==> config.mk <==
export PLATFORM = asap7
export DESIGN_NAME = btn_debounce
export DESIGN_NICKNAME = d
export VERILOG_FILES = /design/src/rtl/btn_debounce.sv
export SDC_FILE = /design/constraint.sdc
export NUM_CORES = 1
export LEC_CHECK = 0
export ABC_AREA = 1
export BUFFER_PORTS_ARGS = -buffer_cell BUFx4_ASAP7_75t_R
export CORE_MARGIN = 1
export CORE_UTILIZATION = 40
export CORNER = BC
export CTS_BUF_LIST = BUFx16f_ASAP7_75t_R
export CTS_CLUSTER_SIZE = 16
export DETAILED_ROUTE_END_ITERATION = 8
export GPL_TIMING_DRIVEN = 0
export PLACE_DENSITY = 0.68
export SLEW_MARGIN = 20
export SYNTH_ARGS = -nofsm -noshare
export SYNTH_HDL_FRONTEND = slang
export SYNTH_SLANG_ARGS = --single-unit
==> constraint.sdc <==
# times in ps, capacitances in fF
create_clock -name CLK -period 430 [get_ports CLK]
set_input_delay 43 -clock CLK [delete_from_list [all_inputs] [get_ports CLK]]
set_output_delay 43 -clock CLK [all_outputs]
set_load 0.5 [all_outputs]
==> src/rtl/btn_debounce.sv <==
// Button front end: per channel, a two-flop synchroniser feeds a debounce counter.
// It produces a stable level plus single-cycle press, release and long-press pulses.
module btn_debounce #(
  parameter int N_BTN           = 3,
  parameter int DEBOUNCE_CYCLES = 240000,
  parameter int LONG_CYCLES     = 12000000
) (
  input  logic             CLK,
  input  logic             BTN_N,
  input  logic [N_BTN-1:0] btn_raw,
  output logic [N_BTN-1:0] btn_level,
  output logic [N_BTN-1:0] btn_press,
  output logic [N_BTN-1:0] btn_release,
  output logic [N_BTN-1:0] btn_long
);

  localparam int CW = $clog2(DEBOUNCE_CYCLES);
  localparam int HW = $clog2(LONG_CYCLES);

  localparam logic [CW-1:0] CNT_MAX  = CW'(DEBOUNCE_CYCLES - 1);
  localparam logic [HW-1:0] HOLD_MAX = HW'(LONG_CYCLES - 1);
  localparam logic [HW-1:0] HOLD_PRE = HW'(LONG_CYCLES - 2);

  for (genvar i = 0; i < N_BTN; i++) begin : g_ch
    logic [1:0]    r_sync;
    logic [CW-1:0] r_cnt;
    logic [HW-1:0] r_hcnt;
    logic          r_level;
    logic          r_press;
    logic          r_release;
    logic          r_long;
    logic          w_s;
    logic          w_diff;
    logic          w_accept;

    assign w_s      = r_sync[1];
    assign w_diff   = w_s ^ r_level;
    assign w_accept = w_diff && (r_cnt == CNT_MAX);

    always_ff @(posedge CLK or negedge BTN_N) begin
      if (!BTN_N) begin
        r_sync <= '0;
      end else begin
        r_sync <= {r_sync[0], btn_raw[i]};
      end
    end

    // Any return to the accepted level restarts the stability count.
    always_ff @(posedge CLK or negedge BTN_N) begin
      if (!BTN_N) begin
        r_cnt     <= '0;
        r_level   <= 1'b0;
        r_press   <= 1'b0;
        r_release <= 1'b0;
      end else begin
        r_press   <= w_accept && w_s;
        r_release <= w_accept && !w_s;
        if (!w_diff) begin
          r_cnt <= '0;
        end else if (r_cnt == CNT_MAX) begin
          r_cnt   <= '0;
          r_level <= w_s;
        end else begin
          r_cnt <= r_cnt + 1'b1;
        end
      end
    end

    // Hold counter saturates, so the long pulse fires once per press.
    always_ff @(posedge CLK or negedge BTN_N) begin
      if (!BTN_N) begin
        r_hcnt <= '0;
        r_long <= 1'b0;
      end else begin
        r_long <= r_level && (r_hcnt == HOLD_PRE);
        if (!r_level) begin
          r_hcnt <= '0;
        end else if (r_hcnt != HOLD_MAX) begin
          r_hcnt <= r_hcnt + 1'b1;
        end
      end
    end

    assign btn_level[i]   = r_level;
    assign btn_press[i]   = r_press;
    assign btn_release[i] = r_release;
    assign btn_long[i]    = r_long;
  end

endmodule

# Yosys cells after proc, flatten, opt, wreduce, memory -nomap -nowiden
# Index checks and enable logic that the tools add are counted.
# op_classes
add_sub_neg,6
n_mul,0
div_mod_pow,0
order_cmp,0
n_eq_ne,12
shifts,0
mux,12
bitwise_logic,3
n_reduce_logical,18
# op_table
cell,n
$mux W24,6
$mux W18,6
$add A24 B1 Y24 const B,3
$eq A24 B24 Y1 const B,3
$ne A24 B24 Y1 const B,3
$add A18 B1 Y18 const B,3
$eq A18 B18 Y1 const B,3
$logic_and A1 B1 Y1,12
$ne A2 B1 Y1 const B,3
$reduce_and A2 Y1,3
$logic_not A1 Y1,3
$xor A1 B1 Y1,3
# word_totals
regBits,144
latch_bits,0
ram_bits,0
romBits,0
memories,0

# Longest topological paths before layout
# Gate-level depths: netlist of the first run.
# depth
ltp_word,3
mapped_depth,8
mapped_depth_nobuf,8

# Least setup slack after synthesis of the first run
# Ideal clock, no wire load.
# synth_timing
kind,register -> register
startpoint,register g_ch[2].r_hcnt[0]
endpoint,register g_ch[2].r_hcnt[8]
setup_time_ps,14.6
arrival_ps,167.5
required_ps,415.4
setup_slack_ps,247.9
path_stages_with_launch,7
n_path_buf,0
cell_sequence,DFFASRHQNx1 -> NOR2x2 -> NAND2x2 -> NOR2x2 -> AND2x4 -> NAND3x2 -> AND2x4
# synth_between
elab_chain_len,3
elab_cells_between_ends,5
classes_between,1 x add/sub; 2 x eq/ne; 2 x mux
# synth_rtl
item,line_no,rtl
"start, declared",27,logic [HW-1:0] r_hcnt;
"start signal, assigned",79,r_hcnt <= r_hcnt + 1'b1;
$add A24 B1 Y24,79,
$mux W24,78,end else if (r_hcnt != HOLD_MAX) begin
$mux W24,76,if (!r_level) begin
# Parallel ways exist; a longest one is shown, timed or not. The select of a mux whose other input is x is not followed.
# A chain may end at the register's enable or synchronous reset.

# Worst setup path in the final report of the first run
# layout_timing
startpoint,register g_ch[0].r_level
endpoint,output btn_level[0]
# layout_lines
item,line_no,rtl
"start, declared",28,logic r_level;
"start signal, assigned",62,r_level <= w_s;
"end, declared",11,"output logic [N_BTN-1:0] btn_level,"
# No word-level cell between the ends.

==> results.sh, run 1 <==
export IMPL_syn_area_per_cell_sq_um=0.1378
export IMPL_cts_root_buffer="BUFx16f"
export IMPL_rsz0062_at_grt="false"
export IMPL_grt_max_degree=59
export IMPL_synth_comb_area_leader="simple AND/OR/NAND/NOR gates"
export IMPL_yosys_warnings=1
export IMPL_yosys_area_share_simple_pct=39.13
export IMPL_die_area_sq_um=407.5
export IMPL_grt_overflow_total=0
export IMPL_max_freq_ghz=4.190
export IMPL_cp_start_kind="flip-flop"
export IMPL_period_minus_slack_ps=238.7
export IMPL_num_rows=67
export IMPL_setup_viol=0
export IMPL_syn2layout_area_growth_pct=14.58
export IMPL_relSlewSlack_pct=71.16
export IMPL_ys_ff_latch=144
export IMPL_finalHoldViolCount=0
export IMPL_portBuffers=16
export IMPL_power_leakage_nw=70.58
export IMPL_status="completed"
export IMPL_ys_seq_area_share_pct=41.26
export IMPL_r2r_end="g_ch[2].r_hcnt[8]"
export IMPL_cts_tree="done"
export IMPL_grt_usage_pct=6.515
export IMPL_finalWirelength_um=2047
export IMPL_clk_path_buf_depth=2
export IMPL_initial_core_util_pct=40.31
export IMPL_place_congestion=0.5323
export IMPL_finish_utilization_pct=46.18
export IMPL_worstRegToRegCells=6
export IMPL_drc=0
export IMPL_fillers=1699
export IMPL_end_kind="output port"
export IMPL_slew_violations=0
export IMPL_die_x_um=20.19
export IMPL_tightest_slew_ps=92.28
export IMPL_cts_sinks=144
export IMPL_cts_clk_slew_worst_paths_ps=10
export IMPL_wl_per_cell_um=1.587
export IMPL_drtPass1Iterations=4
export IMPL_cellPowerDensity_mw_per_mm2=6309
export IMPL_die_h_um=20.19
export IMPL_fin_tns_setup_ps=0
export IMPL_ys_types=32
export IMPL_cp_max_fo=10
export IMPL_cts_resized=0
export IMPL_avgViaCountPerCell=6.278
export IMPL_crit_type="flip-flop to output port"
export IMPL_placedInstanceArea_sq_um=144.7
export IMPL_r2r_start="g_ch[2].r_hcnt[0]"
export IMPL_synthAdderAreaFrac_pct=0
export IMPL_vdd_ir_drop_max_mv=4.014
export IMPL_maxCapViolCount=0
export IMPL_synth_area_sq_um=132.3
export IMPL_cts_setup_buffers=0
export IMPL_synth_compound_area_share_pct=10.14
export IMPL_final_cell_mix="DFFASRHQNx1 (144), TIEHIx1 (144), NOR2x1 (143)"
export IMPL_final_antenna_net_count=0
export IMPL_r2r_slack_ps=232
export IMPL_fin_crit_sh_pct=55.50
export IMPL_design_portCount=17
export IMPL_arrival_ps=196
export IMPL_worstHoldPathType="primary input to asynchronous set/reset pin"
export IMPL_drt_iter0_markers=108
export IMPL_htreeDepth=4
export IMPL_drive_above_1_share_pct=19.20
export IMPL_antenna_cells=0
export IMPL_synthCells=960
export IMPL_finish_instance_area_sq_um=151.6
export IMPL_fin_skew_ps=5.729
export IMPL_core_area_sq_um=328.2
export IMPL_finalNetCount=1148
export IMPL_synth_xor_area_share_pct=3.273
export IMPL_hpwl_um=1534
export IMPL_fin_total_pwr_mw=0.9563
export IMPL_vias=8098
export IMPL_grt_pass1_vias=7773
export IMPL_grt_pass1_wl_um=3544
export IMPL_insertion_delay_ps=48
export IMPL_cp_required_ps=387
export IMPL_cts_buffers=17
## report_power, final
group / total [mW] / switching (mW) / internal (mW) / leakage, nW
combinational: 0.0420 / 0.0321 / 0.00976 / 49.7
clock: 0.624 / 0.246 / 0.378 / 6.38
sequential: 0.290 / 0.00385 / 0.286 / 14.5
total: 0.956 / 0.282 / 0.674 / 70.6
## worst max path at each step
stage                                  from           endpoint  cells after the start
final                       g_ch[0].r_level       btn_level[0]                      4
after global routing        g_ch[0].r_level       btn_level[0]                      4
after CTS                   g_ch[0].r_level       btn_level[0]                      4
after detailed placement  g_ch[2].r_hcnt[0]  g_ch[2].r_hcnt[8]                      6
after global placement    g_ch[2].r_hcnt[0]  g_ch[2].r_hcnt[8]                      6
after floorplan           g_ch[2].r_hcnt[0]  g_ch[2].r_hcnt[8]                      6
## final cells by class
cell class,count,area (sq um),area share [%]
inverters,129,5.876,3.876
clock inverters,15,1.181,0.7791
multi-input cells,657,69.52,45.86
repair buffers,21,2.493,1.645
well taps,134,3.907,2.578
tie cells,144,6.299,4.155
flip-flops and latches,144,54.59,36.01
clock buffers,17,5.453,3.597
plain buffers,29,2.274,1.500
## cell usage after synthesis
master / n / share of area (%)
NAND3x1: 37 / 4.5
XNOR2x2: 9 / 1.1
AOI211x1: 1 / 0.13
DFFASRHQNx1: 144 / 41
AND4x1: 19 / 1.5
OR3x1: 4 / 0.26
AOI21x1: 39 / 3.4
AND5x1: 2 / 0.18
NOR2x1: 143 / 9.5
BUFx2: 22 / 1.2
INVx2: 8 / 0.35
OA211x2: 1 / 0.088
TIEHIx1: 1 / 0.033
OR4x1: 6 / 0.46
NOR3x1: 17 / 2.1
AND2x4: 4 / 0.44
AND3x1: 54 / 3.6
INVx1: 117 / 3.9
OAI21x1: 51 / 4.5
NOR2x2: 20 / 2.2
NAND3x2: 2 / 0.44
AND2x2: 40 / 2.6
XOR2x2: 18 / 2.2
BUFx3: 6 / 0.40
NAND2x1: 137 / 9.1
AO21x1: 16 / 1.1
OA21x2: 12 / 0.93
NAND2x2: 16 / 1.8
OR5x1: 2 / 0.18
BUFx6f: 1 / 0.11
OR2x2: 7 / 0.46
INVx3: 4 / 0.22
## critical path: stages, from the launching register on
cell         delay (ps)
DFFASRHQNx1          54
INVx2                22
BUFx2                33
BUFx2                20
BUFx4                16
## routing by layer
metal | global-route usage, % | routed length (um) | up-vias
M7 | 0 | 0 | -
M6 | 0 | 0 | 0
M5 | 1.546 | 32 | 0
M4 | 1.682 | 98 | 30
M3 | 13.30 | 1054 | 215
M2 | 15.25 | 862 | 4603
M1 | - | - | 3250
## flip-flops by register name, summed over array words and instances, names as in the netlist
register / flops
g_ch.r_level: 3
g_ch.r_hcnt: 72
g_ch.r_cnt: 54
g_ch.r_press: 3
g_ch.r_release: 3
g_ch.r_long: 3
g_ch.r_sync: 6
## cell families after synthesis
| family | Yosys count |
|---|---|
| flops | 144 |
| buf+inv | 158 |
| xor+xnor | 27 |
| simple gates | 510 |
| compound gates | 120 |
| other cells | 1 |
## stage by stage
stage	cells	setup WS, ps	hold slack, ps
6_report	1290	191.3	5.434
5_1_grt	1290	183.8	3.607
4_1_cts	1290	185.5	2.654
3_5_place_dp	1255	237.1	31.76
3_3_place_gp	1253	237.7	31.52
2_1_floorplan	1103	247.9	26.10
## repair_timing
action,in CTS,in global routing
endpoints found under the setup margin,0,0
hold buffers,3,0
hold endpoints to repair,3,0
Power figures use the tool's default switching activity.
==> run 2, diff against run 1 <==
--- a/config.mk
+++ b/config.mk
@@ -5,7 +5,7 @@
 export SDC_FILE = /design/constraint.sdc
 export NUM_CORES = 1
 export LEC_CHECK = 0
-export ABC_AREA = 1
+export ABC_AREA = 0
 export BUFFER_PORTS_ARGS = -buffer_cell BUFx4_ASAP7_75t_R
 export CORE_MARGIN = 1
 export CORE_UTILIZATION = 40
@@ -14,7 +14,7 @@
 export CTS_CLUSTER_SIZE = 16
 export DETAILED_ROUTE_END_ITERATION = 8
 export GPL_TIMING_DRIVEN = 0
-export PLACE_DENSITY = 0.68
+export PLACE_DENSITY = 0.7
 export SLEW_MARGIN = 20
 export SYNTH_ARGS = -nofsm -noshare
 export SYNTH_HDL_FRONTEND = slang
==> constraint.sdc (replaced) <==
# times in ps, capacitances in fF
create_clock -name CLK -period 200 [get_ports CLK]
set_input_delay 20 -clock CLK [delete_from_list [all_inputs] [get_ports CLK]]
set_output_delay 20 -clock CLK [all_outputs]
set_load 0.5 [all_outputs]
==> run 2 against run 1 <==
  * Largest cell class is now sequential cells
  * Synthesized cell count fell by 30%
  * Register-to-register slack got worse by 250 ps
  * Sequential cell count did not move
  * Sequential share of layout area rose by 4.8 points
  * First-iteration DRC count rose by 89%
  * Total power rose by 120%
  * The flow now finishes with violations (setup timing)
  * Clock skew rose by 0.12 ps
  * Critical path depth rose by 2
  * Global-route usage rose by 0.18 points
==> results.sh, run 2 <==
export IMPL_fin_tns_setup_ps=-351.3
export IMPL_synth_comb_area_leader="simple AND/OR/NAND/NOR gates"
export IMPL_relSlewSlack_pct=70.80
export IMPL_power_leakage_nw=75.34
export IMPL_synth_common_cells="DFFASRHQNx1 (144), AND3x1 (78), NAND2x1 (66)"
export IMPL_drtPass1Iterations=4
export IMPL_worstHoldPathType="primary input to asynchronous set/reset pin"
export IMPL_antenna_cells=0
export IMPL_synth_compound_area_share_pct=8.222
export IMPL_grt_overflow_total=0
export IMPL_finalNetCount=969
export IMPL_initial_core_util_pct=40.54
export IMPL_yosys_warnings=1
export IMPL_cts_buffers=17
export IMPL_tightest_slew_ps=93.43
export IMPL_synth_main_ff_cell="DFFASRHQNx1"
export IMPL_grt_util_m3_pct=14.00
export IMPL_end_kind="flip-flop"
export IMPL_cts_tree="done"
export IMPL_portBuffers=16
export IMPL_max_freq_ghz=4.494
export IMPL_crit_chain="OR4x2, OR5x1, BUFx6f, OR4x1, XOR2x2, AND2x4"
export IMPL_grt_busiest_layer="M2"
export IMPL_drive_above_1_share_pct=31.32
export IMPL_grt_use_m4_pct=1.855
export IMPL_cp_max_fo=6
export IMPL_critPathBufInv=1
export IMPL_die_x_um=18.09
export IMPL_yosysTopAreaCell="DFFASRHQNx1"
export IMPL_drt_iter0_markers=204
export IMPL_htreeDepth=4
export IMPL_grt_pass1_wl_um=2948
export IMPL_r2r_start="g_ch[2].r_hcnt[1]"
export IMPL_r2r_end="g_ch[2].r_hcnt[16]"
export IMPL_status="finished with violations"
export IMPL_ys_seq_area_share_pct=52.71
export IMPL_cts_clk_slew_worst_paths_ps=10
export IMPL_arrival_ps=254
export IMPL_avgViaCountPerCell=6.480
export IMPL_ys_top_cells_by_area="DFFASRHQNx1 (53%), AND3x1 (6.6%), NAND2x1 (5.6%), OR3x1 (5.1%), OR4x1 (4.1%)"
export IMPL_place_congestion=0.5240
export IMPL_fin_skew_ps=5.848
export IMPL_syn2layout_area_growth_pct=29.21
export IMPL_grt_usage_pct=6.697
export IMPL_yosys_area_share_simple_pct=30.83
export IMPL_die_h_um=18.09
export IMPL_insertion_delay_ps=49
export IMPL_worstRegToRegCells=6
export IMPL_reg_largest_list="g_ch.r_hcnt: 72 flops, g_ch.r_cnt: 54 flops, g_ch.r_sync: 6 flops"
export IMPL_fin_crit_sh_pct=111.3
export IMPL_synthAdderAreaFrac_pct=0
export IMPL_grt_max_degree=64
export IMPL_hpwl_um=1085
export IMPL_core_area_sq_um=255.5
export IMPL_whs_ps=7.562
export IMPL_post_synth_top_area_fraction_pct=52.71
export IMPL_grt_pass1_vias=6503
export IMPL_grt_use_m2_pct=15.54
export IMPL_final_cell_mix="DFFASRHQNx1 (144), TIEHIx1 (144), BUFx3 (92)"
export IMPL_design_portCount=17
export IMPL_cpPeakStageDelay_ps=43
export IMPL_final_antenna_net_count=0
export IMPL_synthCells=670
export IMPL_wl_per_cell_um=1.599
export IMPL_drc=0
export IMPL_maxCapViolCount=0
export IMPL_die_area_sq_um=327.2
export IMPL_violations="setup timing"
export IMPL_critPathLaunch="g_ch[2].r_hcnt[1]"
export IMPL_cp_endpoint="g_ch[2].r_hcnt[16]"
export IMPL_slew_violations=0
export IMPL_synthArstFlopShare_pct=100.0
export IMPL_finalWirelength_um=1751
export IMPL_finalHoldViolCount=0
export IMPL_largest_reg_flops=72
export IMPL_crit_type="flip-flop to flip-flop"
export IMPL_ys_types=30
export IMPL_synth_xor_area_share_pct=3.731
export IMPL_ys_ff_latch=144
export IMPL_cts_root_buffer="BUFx16f"
export IMPL_vias=7096
export IMPL_period_minus_slack_ps=222.5
export IMPL_slowest_stage="DFFASRHQNx1"
export IMPL_yosysMostFrequentCell="DFFASRHQNx1"
export IMPL_cp_depth=6
export IMPL_cp_start_kind="flip-flop"
export IMPL_rsz0062_at_grt="true"
export IMPL_vdd_ir_drop_max_mv=11.76
export IMPL_synth_area_sq_um=103.6
export IMPL_r2r_slack_ps=-23
export IMPL_clk_path_buf_depth=2
export IMPL_setup_viol=40
export IMPL_cellPowerDensity_mw_per_mm2=15380
export IMPL_top_register="g_ch.r_hcnt"
export IMPL_cts_sinks=144
export IMPL_cpLargestDelayFamily="simple AND/OR/NAND/NOR gates"
export IMPL_cp_required_ps=232
export IMPL_syn_area_per_cell_sq_um=0.1546
export IMPL_num_rows=59
export IMPL_worst_slack_ps=-22.52
run 2: cell types whose count changed after synthesis, moves of 14 or more:
cell     before  now
AND2x2       40   22
AND3x1       54   78
AND4x1       19    5
AOI21x1      39    7
INVx1       117   47
NAND2x1     137   66
NAND2x2      16    0
NAND3x1      37    0
NOR2x1      143   24
NOR2x2       20    0
OAI21x1      51   30
OR2x2         7   26
OR3x1         4   60
OR4x1         6   42
run 2: area by class of cell:
class	instances	area [sq um]
clock buffer	17	5.453
multi-input combinational	444	44.76
tap	118	3.441
timing repair buffer	134	13.01
clock inverter	15	1.181
buffer	32	3.003
fill	1199	121.7
sequential	144	54.59
inverter	47	2.085
tie	144	6.299
run 2: metrics by stage:
| stage | instance area (sq um) | util (%) | total power, mW | std cells | setup WS, ps |
|---|---|---|---|---|---|
| after floorplan | 110.1 | - | 0.6862 | 813 | -32.72 |
| after global placement | 115.2 | 45.09 | 0.7130 | 947 | -41.97 |
| after detailed placement | 115.8 | 45.34 | 0.7188 | 949 | -42.61 |
| after CTS | 131.3 | 51.38 | 2.071 | 1069 | -23.40 |
| after global routing | 133.8 | 52.38 | 2.112 | 1095 | -27.13 |
| final | 133.8 | 52.38 | 2.058 | 1095 | -22.52 |
run 2: how the worst min path moves through the flow:
stage | start | to | depth (start not counted)
floorplan | BTN_N | g_ch[0].r_cnt[0] | 0
CTS | BTN_N | g_ch[2].r_hcnt[0] | 3
global placement | btn_raw[2] | g_ch[2].r_sync[0] | 1
global route | BTN_N | g_ch[2].r_hcnt[3] | 3
detailed placement | btn_raw[2] | g_ch[2].r_sync[0] | 1
finish | BTN_N | g_ch[2].r_hcnt[0] | 3
run 2: timing repair:
item                                    4_1_cts  5_1_grt
endpoints found under the hold margin        39        0
setup buffers                                77       29
pin swaps                                    47       40
endpoints found under the setup margin       75       70
resized for setup                            29        6
hold buffers                                 12        0
run 2: logic make-up after synthesis:
logic type                count (synthesis)
AOI/OAI and AO/OA                        73
other                                     1
xor gates and xnor gates                 24
and+or+nand+nor                         347
buffers and inverters                    81
DFF                                     144
run 2: metal layers:
metal  up-vias  routed length [um]
M7           -                   0
M5           0                  21
M1        2767                   -
M6           0                   0
M3         282                 927
M2        4025                 693
M4          22                 109
run 2: tightest hold or removal path, cell delays in order:
cell,delay [ps]
BUFx2,10
BUFx2,11
BUFx4,30
run 2: power breakdown:
group / leakage (nW) / switching, mW / internal, mW / total [mW]
Clock: 6.38 / 0.520 / 0.812 / 1.33
Sequential: 14.5 / 0.00514 / 0.616 / 0.621
Combinational: 54.5 / 0.0690 / 0.0360 / 0.105
Total: 75.3 / 0.594 / 1.46 / 2.06
==> run 3, diff against run 2 <==
--- a/config.mk
+++ b/config.mk
@@ -14,7 +14,7 @@
 export CTS_CLUSTER_SIZE = 16
 export DETAILED_ROUTE_END_ITERATION = 8
 export GPL_TIMING_DRIVEN = 0
-export PLACE_DENSITY = 0.7
+export PLACE_DENSITY = 0.58
 export SLEW_MARGIN = 20
 export SYNTH_ARGS = -nofsm -noshare
 export SYNTH_HDL_FRONTEND = slang
==> run 3 against run 2 <==
  * The run still ends with setup timing unresolved
  * Sequential cell count did not move
  * Routed wire length rose by 7.4%
  * Cell count rose by 0.55%
  * Non-clock buffer count rose by 5
  * Design area rose by 0.67%
  * Global-route usage rose by 0.45 points
  * Critical path depth did not move
  * Hold slack got worse by 1.8 ps
  * Core utilization rose by 0.35 points
  * Fmax fell by 0.49%
  * Total power rose by 0.15%
  * Highest routed layer unchanged
==> results.sh, run 3 (synthesis results as in run 2) <==
export IMPL_worst_slack_ps=-23.63
export IMPL_cpMostUsedCell="OR4x1"
export IMPL_cpLargestDelayFamily="simple AND/OR/NAND/NOR gates"
export IMPL_grt_overflow_total=0
export IMPL_cp_required_ps=231
export IMPL_finalWirelength_um=1880
export IMPL_cp_max_fo=5
export IMPL_cp_start_kind="flip-flop"
export IMPL_clk_path_buf_depth=2
export IMPL_drive_above_1_share_pct=31.94
export IMPL_cts_clk_slew_worst_paths_ps=9
export IMPL_top_register="g_ch.r_hcnt"
export IMPL_power_switching_share_pct=28.88
export IMPL_reg_largest_list="g_ch.r_hcnt: 72 flops, g_ch.r_cnt: 54 flops, g_ch.r_sync: 6 flops"
export IMPL_wl_m3_um=1004
export IMPL_critPathBufInv=1
export IMPL_cts_sinks=144
export IMPL_syn2layout_area_growth_pct=30.07
export IMPL_vias=7266
export IMPL_cts_root_buffer="BUFx16f"
export IMPL_die_h_um=18.09
export IMPL_max_freq_ghz=4.472
export IMPL_relSlewSlack_pct=62.91
export IMPL_period_minus_slack_ps=223.6
export IMPL_grt_pass1_wl_um=3136
export IMPL_setup_viol=40
export IMPL_vdd_ir_drop_max_mv=10.55
export IMPL_crit_chain="OR4x1, OR5x1, BUFx6f, OR4x1, XOR2x2, AND2x4"
export IMPL_m4WireLength_um=112
export IMPL_wl_m2_um=736
export IMPL_initial_core_util_pct=40.54
export IMPL_cts_tree="done"
export IMPL_design_portCount=17
export IMPL_num_rows=59
export IMPL_portBuffers=16
export IMPL_htreeDepth=4
export IMPL_slew_violations=0
export IMPL_power_leakage_nw=76.26
export IMPL_place_congestion=0.5306
export IMPL_hpwl_um=1175
export IMPL_insertion_delay_ps=52
export IMPL_worstHoldPathType="primary input to asynchronous set/reset pin"
export IMPL_final_antenna_net_count=0
export IMPL_whs_ps=5.766
export IMPL_finish_utilization_pct=52.73
export IMPL_drtPass1Iterations=4
export IMPL_wl_per_cell_um=1.708
export IMPL_largest_reg_flops=72
export IMPL_p_sw_mw=0.5951
export IMPL_p_int_mw=1.466
export IMPL_finalHoldViolCount=0
export IMPL_final_cell_mix="DFFASRHQNx1 (144), TIEHIx1 (144), BUFx3 (103)"
export IMPL_fin_total_pwr_mw=2.061
export IMPL_fin_skew_ps=10.10
export IMPL_die_x_um=18.09
export IMPL_rsz0062_at_grt="true"
export IMPL_finish_instance_area_sq_um=134.7
export IMPL_cellPowerDensity_mw_per_mm2=15300
export IMPL_grt_usage_pct=7.152
export IMPL_p_comb_share_pct=5.0
export IMPL_slowest_stage="DFFASRHQNx1"
export IMPL_cpPeakStageDelay_ps=44
export IMPL_tightest_slew_ps=118.7
export IMPL_p_seq_share_pct=30.1
export IMPL_crit_type="flip-flop to flip-flop"
export IMPL_violations="setup timing"
export IMPL_avgViaCountPerCell=6.599
export IMPL_status="finished with violations"
export IMPL_cts_buffers=17
export IMPL_core_area_sq_um=255.5
export IMPL_die_area_sq_um=327.2
export IMPL_arrival_ps=254
export IMPL_placedInstanceArea_sq_um=115.8
export IMPL_maxCapViolCount=0
export IMPL_grt_pass1_vias=6889
export IMPL_grt_max_degree=58
export IMPL_finalNetCount=975
export IMPL_drt_iter0_markers=185
export IMPL_power_clock_fraction_pct=64.8
export IMPL_end_kind="flip-flop"
export IMPL_drc=0
export IMPL_fin_crit_sh_pct=111.8
export IMPL_antenna_cells=0
-- run 3: changes by cell type in the layout (fill, tap and decap cells not counted), moves of 2 or more --
cell,delta
INVx2,+2
BUFx2,-4
BUFx6f,-2
INVx5,+2
BUFx3,+11
INVx4,-4
-- run 3: area by class of cell --
type                    instances  area (sq um)
inverters                      47         2.100
clock inverters                15         1.385
clock buffers                  17         5.453
flip-flops and latches        144         54.59
repair buffers                139         13.30
tie cells                     144         6.299
plain buffers                  32         3.091
fillers                      1277         120.8
multi-input cells             445         45.05
well taps                     118         3.441
-- run 3: final timing paths --
check	from	end	slack (ps)	cells past startpoint
setup / recovery	g_ch[2].r_hcnt[6]	g_ch[2].r_hcnt[16]	-24	6
hold / removal	BTN_N	g_ch[1].r_long	6	2
setup reg to reg	g_ch[2].r_hcnt[6]	g_ch[2].r_hcnt[16]	-24	6
hold reg to reg	g_ch[0].r_sync[0]	g_ch[0].r_sync[1]	28	1
max in group asynchronous	BTN_N	g_ch[0].r_cnt[9]	88	4
min in group CLK	btn_raw[1]	g_ch[1].r_sync[0]	8	4
-- run 3: per-layer routing --
layer | part of all wire [%] | global-route usage (%) | up-vias
M7 | 0 | 0 | -
M6 | 0 | 0 | 0
M5 | 1.5 | 1.569 | 0
M4 | 6.0 | 1.710 | 30
M3 | 53 | 15.38 | 273
M2 | 39 | 16.21 | 4183
M1 | - | - | 2780
-- run 3: power groups by stage --
stage | Clock, mW | Combinational [mW] | Sequential, mW
after floorplan | 0 | 0.0494 | 0.637
after global placement | 0 | 0.0754 | 0.638
after detailed placement | 0 | 0.0816 | 0.638
after CTS | 1.35 | 0.100 | 0.621
after global routing | 1.39 | 0.111 | 0.620
final | 1.34 | 0.104 | 0.621
-- run 3: stage by stage --
stage / worst slack (ps) / std cells / TNS, ps
floorplan: -32.72 / 813 / -486.9
global placement: -42.53 / 947 / -1024
detailed placement: -43.06 / 949 / -1107
CTS: -23.62 / 1076 / -378.9
global route: -27.32 / 1101 / -566.5
finish: -23.63 / 1101 / -346.1
-- run 3: repair_timing --
item | in CTS | in global routing
setup buffers | 87 | 25
hold endpoints to repair | 53 | 1
setup endpoints to repair | 74 | 66
hold buffers | 9 | 1
cloned | 1 | 1
pin swaps | 50 | 43
resized for setup | 29 | 9
